==> config.mk <==
export PLATFORM = asap7
export DESIGN_NAME = ram_streamer
export DESIGN_NICKNAME = d
export VERILOG_FILES = /design/src/rtl/ram_streamer_pkg.sv /design/src/rtl/ram_sp_array.sv /design/src/rtl/ram_streamer.sv
export SDC_FILE = /design/constraint.sdc
export NUM_CORES = 1
export LEC_CHECK = 0
export BUFFER_PORTS_ARGS = -buffer_cell BUFx2_ASAP7_75t_R
export CORE_MARGIN = 1.2
export CORE_UTILIZATION = 45
export CORNER = TC
export DETAILED_ROUTE_END_ITERATION = 7
export HOLD_SLACK_MARGIN = 5.0
export SYNTH_ARGS = -nofsm -noshare
export SYNTH_HDL_FRONTEND = slang
export SYNTH_SLANG_ARGS = --single-unit
export TNS_END_PERCENT = 10
==> constraint.sdc <==
# times in ps, capacitances in fF
create_clock -name clock -period 490 [get_ports clock]
set_input_delay 24.5 -clock clock [delete_from_list [all_inputs] [get_ports clock]]
set_output_delay 24.5 -clock clock [all_outputs]
set_load 1 [all_outputs]
==> src/rtl/ram_streamer_pkg.sv <==
// Shared types and constants for the ram_streamer playback engine.
package ram_streamer_pkg;

    typedef enum logic {
        ST_IDLE   = 1'b0,
        ST_STREAM = 1'b1
    } state_e;

    localparam logic MODE_ONESHOT = 1'b0;
    localparam logic MODE_LOOP    = 1'b1;

endpackage

==> src/rtl/ram_sp_array.sv <==
// Word array with one synchronous write port and one asynchronous read port.
module ram_sp_array #(
    parameter int unsigned DATA_W = 8,
    parameter int unsigned DEPTH  = 32
) (
    input  logic                       clock,
    input  logic                       wr_en,
    input  logic [$clog2(DEPTH)-1:0]   wr_addr,
    input  logic [DATA_W-1:0]          wr_data,
    input  logic [$clog2(DEPTH)-1:0]   rd_addr,
    output logic [DATA_W-1:0]          rd_data_c
);

    localparam int unsigned ADDR_W = $clog2(DEPTH);

    logic [DATA_W-1:0] mem [DEPTH];
    logic              wr_in_range_c;
    logic              rd_in_range_c;

    // Addresses past the last word exist only when DEPTH is not a power of two.
    assign wr_in_range_c = ({1'b0, wr_addr} < (ADDR_W + 1)'(DEPTH));
    assign rd_in_range_c = ({1'b0, rd_addr} < (ADDR_W + 1)'(DEPTH));

    always_ff @(posedge clock) begin
        if (wr_en && wr_in_range_c) begin
            mem[wr_addr] <= wr_data;
        end
    end

    assign rd_data_c = rd_in_range_c ? mem[rd_addr] : '0;

endmodule

==> src/rtl/ram_streamer.sv <==
// Memory with a host write port and a valid/ready playback engine over a
// programmable, wrapping window; one-shot or looped, with stall and abort.
module ram_streamer
    import ram_streamer_pkg::*;
#(
    parameter int unsigned DATA_W = 8,
    parameter int unsigned DEPTH  = 32,
    parameter int unsigned ADDR_W = $clog2(DEPTH)
) (
    input  logic              clock,
    input  logic              reset_n,
    input  logic              wr_en,
    input  logic [ADDR_W-1:0] wr_addr,
    input  logic [DATA_W-1:0] wr_data,
    input  logic              start,
    input  logic [ADDR_W-1:0] base_addr,
    input  logic [ADDR_W:0]   length,
    input  logic              loop_mode,
    input  logic              abort,
    input  logic              out_ready,
    output logic              out_valid,
    output logic [DATA_W-1:0] ram_out,
    output logic              out_last,
    output logic              busy
);

    localparam int unsigned LEN_W = ADDR_W + 1;

    state_e            state_q, state_d;
    logic [ADDR_W-1:0] ptr_q, ptr_d;
    logic [ADDR_W-1:0] base_q, base_d;
    logic [LEN_W-1:0]  len_q, len_d;
    logic [LEN_W-1:0]  rem_q, rem_d;
    logic              loop_q, loop_d;
    logic [DATA_W-1:0] ram_out_d;
    logic              valid_d, last_d, busy_d;

    logic [ADDR_W-1:0] rd_addr_c;
    logic [DATA_W-1:0] rd_data_c;
    logic              start_ok_c;
    logic              xfer_c;

    function automatic logic [ADDR_W-1:0] ptr_inc(input logic [ADDR_W-1:0] p);
        if (32'(p) >= DEPTH - 1) begin
            return '0;
        end
        return p + ADDR_W'(1);
    endfunction

    ram_sp_array #(
        .DATA_W (DATA_W),
        .DEPTH  (DEPTH)
    ) u_array (
        .clock     (clock),
        .wr_en     (wr_en),
        .wr_addr   (wr_addr),
        .wr_data   (wr_data),
        .rd_addr   (rd_addr_c),
        .rd_data_c (rd_data_c)
    );

    assign start_ok_c = start && (length != '0) && (32'(length) <= DEPTH);
    assign xfer_c     = out_valid && out_ready;

    // Single read port: window base when starting or restarting a pass, else the running pointer.
    always_comb begin
        rd_addr_c = ptr_q;
        if (state_q == ST_IDLE) begin
            rd_addr_c = base_addr;
        end else if (rem_q == '0) begin
            rd_addr_c = base_q;
        end
    end

    always_comb begin
        state_d   = state_q;
        ptr_d     = ptr_q;
        base_d    = base_q;
        len_d     = len_q;
        rem_d     = rem_q;
        loop_d    = loop_q;
        ram_out_d = ram_out;
        valid_d   = out_valid;
        last_d    = out_last;

        case (state_q)
            ST_IDLE: begin
                if (start_ok_c) begin
                    base_d    = base_addr;
                    len_d     = length;
                    loop_d    = loop_mode;
                    ram_out_d = rd_data_c;
                    valid_d   = 1'b1;
                    last_d    = (length == LEN_W'(1));
                    ptr_d     = ptr_inc(base_addr);
                    rem_d     = length - LEN_W'(1);
                    state_d   = ST_STREAM;
                end
            end
            ST_STREAM: begin
                if (xfer_c) begin
                    if (rem_q != '0) begin
                        ram_out_d = rd_data_c;
                        ptr_d     = ptr_inc(ptr_q);
                        rem_d     = rem_q - LEN_W'(1);
                        last_d    = (rem_q == LEN_W'(1));
                    end else if (loop_q == MODE_LOOP) begin
                        ram_out_d = rd_data_c;
                        ptr_d     = ptr_inc(base_q);
                        rem_d     = len_q - LEN_W'(1);
                        last_d    = (len_q == LEN_W'(1));
                    end else begin
                        valid_d = 1'b0;
                        last_d  = 1'b0;
                        state_d = ST_IDLE;
                    end
                end
                // Abort wins over a loop restart; a coincident transfer is still consumed.
                if (abort) begin
                    valid_d = 1'b0;
                    last_d  = 1'b0;
                    state_d = ST_IDLE;
                end
            end
            default: begin
                valid_d = 1'b0;
                last_d  = 1'b0;
                state_d = ST_IDLE;
            end
        endcase

        busy_d = (state_d == ST_STREAM);
    end

    always_ff @(posedge clock or negedge reset_n) begin
        if (!reset_n) begin
            state_q   <= ST_IDLE;
            ptr_q     <= '0;
            base_q    <= '0;
            len_q     <= '0;
            rem_q     <= '0;
            loop_q    <= MODE_ONESHOT;
            ram_out   <= '0;
            out_valid <= 1'b0;
            out_last  <= 1'b0;
            busy      <= 1'b0;
        end else begin
            state_q   <= state_d;
            ptr_q     <= ptr_d;
            base_q    <= base_d;
            len_q     <= len_d;
            rem_q     <= rem_d;
            loop_q    <= loop_d;
            ram_out   <= ram_out_d;
            out_valid <= valid_d;
            out_last  <= last_d;
            busy      <= busy_d;
        end
    end

endmodule

==> run_results.csv, run 1 <==
group,metric,value,unit
status,status,"complete, no violations",
placement,dp.final_hpwl,2970,microns
critical_path,crit_path_max_fanout,57,
grt,grt_use_m2,0.235,
routing,postRouteAntennaNets,0,
cells_and_area,layout_commonest_cell,"DFFHQNx1",
sta,finalSetupViolations,0,
grt,grt_pass1_vias,12017,
clock_network,clock_latency,92,ps
sta,drv_slew,0,
pwr,peakVddDrop,5010,uV
clock_network,h-tree-depth,1,
floorplan,core-area,448,sq um
cells_and_area,multi_input_area,107,sq um
grt,grt_pass1_wl,6870,microns
sta,worst_slew_pin_slew,174,ps
synth,synth-seq-cells,290,
synth,ys_types,36,
synth,ys_warn_count,1,
clock_network,cts_tree,"done",
floorplan,dieHeight,23.8,microns
sta,skew,12.3,ps
placement,gp_congestion,0.558,
critical_path,critPathKind,"flip-flop to flip-flop",
critical_path,cp_cell_sequence,"AND4x2 -> AOI21x1 -> AO21x2 -> BUFx6f -> AND2x2 -> OR3x1 -> OA211x2 -> AOI221x1 -> AO221x2",
grt,grt.busiest_layer,"M2",
routing,routed_via_density,7.83,
routing,drtIter0Drc,294,
sta,rsz0062_at_grt,"no",
clock_network,tritoncts.num_buffers,18,
critical_path,cp.required,561,ps
sta,timing.hold.ws,6.41,ps
synth,syn_area,205,sq um
sta,fmax,2.16,GHz
sta,period_needed,463,ps
floorplan,ioPinCount,42,
synth,synth_top_cell_area_share,0.364,
critical_path,worstSetupEndpointType,"flip-flop",
sta,finalSetupTns,0,ps
synth,syn_inst,1534,
floorplan,die_w,23.8,microns
min_path,hold_path.class,"input pin to flip-flop",
cells_and_area,area_growth,6.50,%
placement,numPortBuffers,41,
sta,hold_viol_final,0,
cells_and_area,ff_latch_area,87.5,sq um
critical_path,cp.arrival,534,ps
clock_network,clkTransAtPathRegs,25,ps
synth,async_reset_ff_frac,0.117,
cells_and_area,n_fill_cell,2284,
run,cap_violations,0,
grt,grt_max_degree,64,
floorplan,row_count,78,
sta,slew_headroom,0.455,
cells_and_area,fin_nets,1609,
cells_and_area,most-common-layout-cells,"DFFHQNx1, NAND2x1, AND2x2, AO21x1, OA21x2",
routing,drc,0,
routing,wirelength,4530,microns
critical_path,crit_path_start_kind,"flip-flop",
pwr,leakagePower,177,nW
routing,dr.pass1.iters,4,
grt,grt_use_m3,0.201,
pwr,p_per_area,11000,nW/um^2
cells_and_area,layout-drive-gt1-share,0.369,
synth,ys.flop_type,"DFFHQNx1",
synth,yosysSeqAreaShare,0.427,
routing,wl_per_cell,2.60,microns
grt,grt_overflow,0,
synth,avgSynthCellArea,0.134,sq um
critical_path,cpPeakStageDelay,77,ps
grt,use_m4,0.0129,
sta,period_share,0.944,
routing,dr_total_vias,13660,
floorplan,initial_core_util,0.458,
grt,grt_use_total,0.0951,
clock_network,cts_resized,0,
clock_network,clockBufferDepth,3,
floorplan,dieArea,564,sq um
synth,yosys-top-cells-area,"DFFHQNx1, NAND2x1, OA21x2",
cells_and_area,antenna_cells,0,
clock_network,cts_sinks,290,
critical_path,slowest_stage,"DFFASRHQNx1",
synth,yosys.area.top_type,"DFFHQNx1",
clock_network,cts_root_buf,"BUFx8",
==> registers in the layout, summed over array words and instances, names as in the netlist <==
register and cells:
u_array.mem 256, out_valid 1, len_q 6, ptr_q 5
base_q 5, out_last 1, state_q 1, ram_out 8
rem_q 6, loop_q 1
==> final timing paths <==
check                           start                  to  cells past startpoint  slack [ps]
max in group asynchronous     reset_n          ram_out[4]                      4         437
setup / recovery             rem_q[3]          ram_out[7]                      9          27
setup reg to reg             rem_q[3]          ram_out[7]                      9          27
min in group asynchronous     reset_n           out_valid                      4          10
hold / removal             wr_data[6]  u_array.mem[26][6]                      2           6
hold reg to reg              rem_q[5]            rem_q[5]                      1          57
==> metal layers <==
layer  up-vias  wire length (microns)
M7           -                      0
M2        7762                   1930
M6           0                      0
M5           0                     46
M1        5281                      -
M4          33                    281
M3         584                   2280
==> repair_timing <==
item                                   in CTS  in global routing
endpoints found under the hold margin      60                  0
setup buffers                               0                  0
hold buffers                               49                  0
==> synthesized netlist by cell type (16+ instances only) <==
cell,n
DFFASRHQNx1,34
OAI22x1,16
NAND2x1,215
OA21x2,174
AO21x1,182
AND3x1,29
BUFx2,100
OA33x2,32
AOI21x1,46
OA211x2,24
INVx1,32
DFFHQNx1,256
AND2x2,180
NOR2x1,110
==> power breakdown <==
part / total (mW) / internal [mW] / switching (mW)
clock: 0.564 / 0.309 / 0.255
sequential: 1.07 / 0.953 / 0.120
combinational: 0.774 / 0.428 / 0.346
==> critical path, delay by kind of cell, from the launching register on <==
family	cells	cell delay [ps]
AO/OA/AOI/OAI	5	158
AND/OR/NAND/NOR	3	140
flip-flops	1	77
buffers and inverters	1	31
==> logic make-up (layout without fill, tap and decap cells) <==
kind of cell              count (synthesis)  in the layout  share of synthesized area
and+or+nand+nor                         565            565                      0.243
xor gates and xnor gates                 18             18                     0.0141
buffers and inverters                   150            172                     0.0512
DFF                                     290            290                      0.427
AOI/OAI and AO/OA                       510            510                      0.265
other                                     1             34                   0.000213
==> layout make-up <==
cell class,count,share of cell area
clock inverters,3,0.00240
tie cells,34,0.00681
inverters,32,0.00641
repair buffers,109,0.0398
multi-input cells,1093,0.490
well taps,156,0.0208
flip-flops and latches,290,0.401
clock buffers,28,0.0329
==> per-stage QoR <==
stage	utilization	instances	total power, mW	cell area (sq um)	worst slack (ps)
after floorplan	-	1567	1.75	207	99.3
final	0.488	1745	2.41	218	27.2
after global routing	0.488	1745	2.48	218	28.7
after detailed placement	0.462	1665	1.85	207	57.6
after CTS	0.488	1745	2.42	218	53.3
after global placement	0.462	1665	1.85	207	61.0
No activity file was read; power rests on OpenSTA's default activity.
==> inputs of run 2 (changes only) <==
REMOVE_ABC_BUFFERS = 1   (was unset)
clock period = 440 ps   (was 490 ps; I/O delays follow)
==> run 2 against run 1 <==
Effect of this change:
- the run now ends with negative setup slack unresolved
- global-route usage about the same
- count of clock-buffer cells in the layout shrank 2
- sequential power grew 12%
- total power is 12% higher
- critical endpoint unchanged
- largest cell class unchanged
- largest power group unchanged
- highest routed layer unchanged
==> run_results.csv, run 2 (synthesis results as in run 1) <==
group,metric,value,unit
cells_and_area,regMostFlops,"u_array.mem",
clock_network,cts_sinks,290,
sta,rsz0062_at_grt,"no",
clock_network,h-tree-depth,1,
placement,dp.final_hpwl,2950,microns
pwr,power.share.combinational,0.324,
sta,period_share,1.00,
cells_and_area,multi_input_area,107,sq um
clock_network,clkTransAtPathRegs,17,ps
routing,wirelength,4580,microns
cells_and_area,fin_nets,1617,
run,cap_violations,0,
grt,grt_pass1_wl,6870,microns
routing,routed_via_density,7.94,
clock_network,cts_root_buf,"BUFx8",
pwr,clock_power_share,0.233,
pwr,p_seq_frac,0.443,
floorplan,dieArea,564,sq um
routing,wl_per_cell,2.61,microns
cells_and_area,layout_commonest_cell,"DFFHQNx1",
cells_and_area,area_growth,6.82,%
sta,setup_ws,-2.09,ps
clock_network,clockBufferDepth,3,
grt,grt_overflow,0,
placement,gp_congestion,0.564,
clock_network,tritoncts.num_buffers,18,
placement,pre_cts_ws,24.9,ps
cells_and_area,largest_reg_flops,256,
floorplan,ioPinCount,42,
routing,drc,0,
routing,postRouteAntennaNets,0,
placement,numPortBuffers,41,
floorplan,dieHeight,23.8,microns
grt,grt_max_degree,57,
pwr,swShare,0.301,
clock_network,clock_latency,89,ps
clock_network,cts_resized,0,
sta,skew,8.77,ps
sta,worst_slew_pin_slew,171,ps
sta,hold_viol_final,0,
grt,grt_use_total,0.0951,
critical_path,crit_path_max_fanout,50,
cells_and_area,ff_latch_area,87.5,sq um
sta,fmax,2.26,GHz
grt,grt_pass1_vias,11957,
critical_path,cp.arrival,510,ps
routing,dr.pass1.iters,3,
pwr,p_switching,0.811,mW
floorplan,row_count,78,
sta,period_needed,442,ps
clock_network,cts_tree,"done",
sta,drv_slew,0,
critical_path,worstSetupEndpointType,"flip-flop",
critical_path,crit_path_start_kind,"flip-flop",
cells_and_area,final_core_util,0.489,
routing,drtIter0Drc,338,
pwr,p_per_area,12300,nW/um^2
floorplan,initial_core_util,0.458,
cells_and_area,antenna_cells,0,
cells_and_area,fin_cells,1754,
status,violations,"negative setup slack",
cells_and_area,reg_top3,"u_array.mem x256, ram_out x8",
critical_path,cp.required,508,ps
floorplan,die_w,23.8,microns
critical_path,rr_worst_depth,8,
critical_path,critPathKind,"flip-flop to flip-flop",
cells_and_area,layout-drive-gt1-share,0.373,
floorplan,core-area,448,sq um
sta,slew_headroom,0.465,
pwr,leakagePower,179,nW
sta,finalSetupViolations,1,
cells_and_area,most-common-layout-cells,"DFFHQNx1, NAND2x1, AND2x2, AO21x1, OA21x2",
min_path,hold_path.class,"input pin to async pin",
pwr,intPower,1.89,mW
routing,dr_total_vias,13921,
status,status,"finished, violations left",
cells_and_area,n_fill_cell,2201,
pwr,peakVddDrop,6000,uV
placement,placed_cells,1673,
-- run 2: cell types whose count changed in the layout (fill, tap and decap cells not counted) --
cell	previous run	this run
BUFx3	12	19
INVx3	1	4
BUFx2	92	90
BUFx4	1	0
BUFx6f	6	7
BUFx8	3	4
CKINVDCx6p67	1	0
INVx6	0	1
-- run 2: layer usage --
metal	vias up	track usage	wire length (microns)
M5	0	0.0106	66
M6	0	0	0
M4	49	0.0194	349
M3	639	0.182	2100
M1	5298	-	-
M2	7935	0.252	2060
M7	-	0	0
-- run 2: power by group through the flow --
stage / clock [mW] / combinational [mW] / sequential, mW
final: 0.627 / 0.874 / 1.20
after global routing: 0.654 / 0.915 / 1.20
after CTS: 0.632 / 0.872 / 1.20
after detailed placement: 0 / 0.855 / 1.22
after global placement: 0 / 0.853 / 1.22
after floorplan: 0 / 0.714 / 1.21
-- run 2: what timing repair did --
item / CTS / global route
setup endpoints to repair: 0 / 1
setup buffers: 0 / 1
hold endpoints to repair: 57 / 0
hold buffers: 48 / 0
-- run 2: stage by stage --
stage / power, mW / hold WS [ps] / instance area (sq um) / setup TNS (ps)
after floorplan: 1.92 / 0.837 / 197 / -1576
after global placement: 2.07 / 50.6 / 208 / 0
after detailed placement: 2.07 / 51.4 / 208 / 0
after CTS: 2.70 / 5.74 / 219 / 0
after global routing: 2.77 / 6.73 / 219 / 0
final: 2.70 / 8.60 / 219 / -2.09
-- run 2: worst paths after layout --
path	from	endpoint	slack [ps]
worst max-delay path	rem_q[4]	ram_out[7]	-2
worst min-delay path	reset_n	len_q[5]	9
worst max register to register	rem_q[4]	ram_out[7]	-2
worst min register to register	rem_q[5]	rem_q[5]	58
max in group asynchronous	reset_n	ram_out[4]	389
min in group clock	wr_data[2]	u_array.mem[6][2]	9
-- run 2: final cells by class --
cell class	instances	area share
timing repair buffer	117	0.0437
clock inverter	6	0.00233
clock buffer	26	0.0319
inverter	32	0.00639
multi-input combinational	1093	0.489
sequential	290	0.399
tap	156	0.0208
tie	34	0.00679
-- run 2: critical path, cell delays in order (launching register included) --
cell	delay [ps]
DFFASRHQNx1	66
AND4x2	54
AO21x1	30
AOI21x1	27
BUFx10	37
OA211x2	78
OR3x1	32
AOI221x1	22
AO221x2	32
==> inputs of run 3 (changes only) <==
CTS_CLUSTER_SIZE = 28   (was unset)
PLACE_DENSITY = 0.73   (was unset)
==> run 3 against run 2 <==
Effect of this change:
- largest power group unchanged
- utilization decreased by 0.088 points
- clock power down 2%
- routed wire length is 4.9% lower
- clock skew shrank 0.22 ps
- global-route usage decreased by 0.39 points
- the run still ends with negative setup slack unresolved
- largest cell class unchanged
- fmax grew 0.39%
- critical path depth did not move
==> run_results.csv, run 3 (synthesis results as in run 1) <==
group,metric,value,unit
status,status,"finished, violations left",
status,violations,"negative setup slack",
grt,grt_pass1_wl,6720,microns
sta,hold_viol_final,0,
floorplan,initial_core_util,0.458,
cells_and_area,final_core_util,0.488,
sta,finalSetupViolations,1,
placement,dp.final_hpwl,2810,microns
routing,dr_total_vias,14073,
critical_path,r2r_slack,-0.4,ps
clock_network,tritoncts.num_buffers,17,
pwr,p_per_area,12200,nW/um^2
routing,drc,0,
floorplan,core-area,448,sq um
sta,setup_ws,-0.356,ps
grt,grt_overflow,0,
clock_network,cts_root_buf,"BUFx8",
clock_network,h-tree-depth,1,
critical_path,rr_worst_depth,8,
placement,pre_cts_ws,27.6,ps
grt,grt_pass1_vias,12290,
clock_network,clockBufferDepth,3,
placement,postPlaceCellArea,208,sq um
floorplan,dieHeight,23.8,microns
cells_and_area,layout-drive-gt1-share,0.372,
min_path,min_path_cells,2,
placement,numPortBuffers,41,
critical_path,critPathKind,"flip-flop to flip-flop",
critical_path,crit_path_max_fanout,50,
cells_and_area,design_area,219,sq um
cells_and_area,largest_reg_flops,256,
sta,fmax,2.27,GHz
grt,grt_use_total,0.0912,
sta,drv_slew,0,
cells_and_area,regMostFlops,"u_array.mem",
clock_network,clkTransAtPathRegs,18,ps
sta,period_share,1.00,
cells_and_area,fin_nets,1616,
clock_network,cts_resized,0,
clock_network,cts_sinks,290,
routing,dr.pass1.iters,4,
sta,worst_slew_pin_slew,169,ps
sta,slew_headroom,0.472,
sta,rsz0062_at_grt,"no",
routing,drtIter0Drc,326,
floorplan,die_w,23.8,microns
routing,routed_via_density,8.04,
routing,wl_per_cell,2.49,microns
grt,grt_max_degree,61,
cells_and_area,antenna_cells,0,
clock_network,cts_tree,"done",
cells_and_area,fin_cells,1751,
cells_and_area,area_growth,6.63,%
floorplan,row_count,78,
placement,placed_cells,1674,
critical_path,crit_path_start_kind,"flip-flop",
sta,period_needed,440,ps
critical_path,cp.arrival,508,ps
critical_path,worstSetupEndpointType,"flip-flop",
min_path,hold_path.class,"input pin to flip-flop",
cells_and_area,most-common-layout-cells,"DFFHQNx1, NAND2x1, AND2x2, AO21x1, OA21x2",
routing,wirelength,4360,microns
routing,postRouteAntennaNets,0,
pwr,power,2.68,mW
cells_and_area,layout_commonest_cell,"DFFHQNx1",
pwr,leakagePower,178,nW
sta,timing.hold.ws,6.63,ps
floorplan,dieArea,564,sq um
pwr,peakVddDrop,4480,uV
clock_network,clock_latency,87,ps
sta,finalSetupTns,-0.356,ps
sta,skew,8.55,ps
cells_and_area,n_fill_cell,2219,
placement,gp_congestion,0.569,
floorplan,ioPinCount,42,
run,cap_violations,0,
cells_and_area,reg_top3,"u_array.mem x256, ram_out x8",
clock_network,cts_setup_buffers,0,
critical_path,cp.required,507,ps
## run 3: what timing repair did
action | 4_1_cts | 5_1_grt
endpoints found under the hold margin | 56 | 2
setup endpoints to repair | 0 | 0
hold buffers | 47 | 1
## run 3: routing by layer
layer | vias up | wire (microns) | part of all wire | track usage
M7 | - | 0 | 0 | 0
M6 | 0 | 0 | 0 | 0
M5 | 0 | 102 | 0.023 | 0.0157
M4 | 65 | 408 | 0.094 | 0.0153
M3 | 813 | 2060 | 0.47 | 0.180
M2 | 7901 | 1780 | 0.41 | 0.233
M1 | 5294 | - | - | -
## run 3: worst max-delay path, stage by stage, from the launching register on
cell	delay, ps
DFFASRHQNx1	71
AND4x2	59
AO21x1	32
AOI21x1	28
BUFx6f	42
OA211x2	67
OR3x1	34
AOI221x1	24
AO221x2	32
## run 3: cell type report
cell class	count	area, sq um	share of cell area
Clock buffer	23	6.68	0.0305
Clock inverter	6	0.773	0.00353
Inverter	32	1.40	0.00640
Multi-Input combinational cell	1093	107	0.490
Sequential cell	290	87.5	0.400
Tap cell	156	4.55	0.0208
Tie cell	34	1.49	0.00680
Timing Repair Buffer	117	9.23	0.0422
## run 3: power breakdown
part	internal [mW]	total, mW	switching (mW)
combinational	0.480	0.867	0.387
sequential	1.06	1.19	0.135
clock	0.331	0.614	0.282
## run 3: worst paths after layout
check | end | startpoint
worst max-delay path | ram_out[7] | rem_q[2]
worst min-delay path | u_array.mem[16][7] | wr_data[7]
worst max register to register | ram_out[7] | rem_q[2]
worst min register to register | rem_q[5] | rem_q[5]
max in group asynchronous | ram_out[2] | reset_n
min in group asynchronous | len_q[4] | reset_n
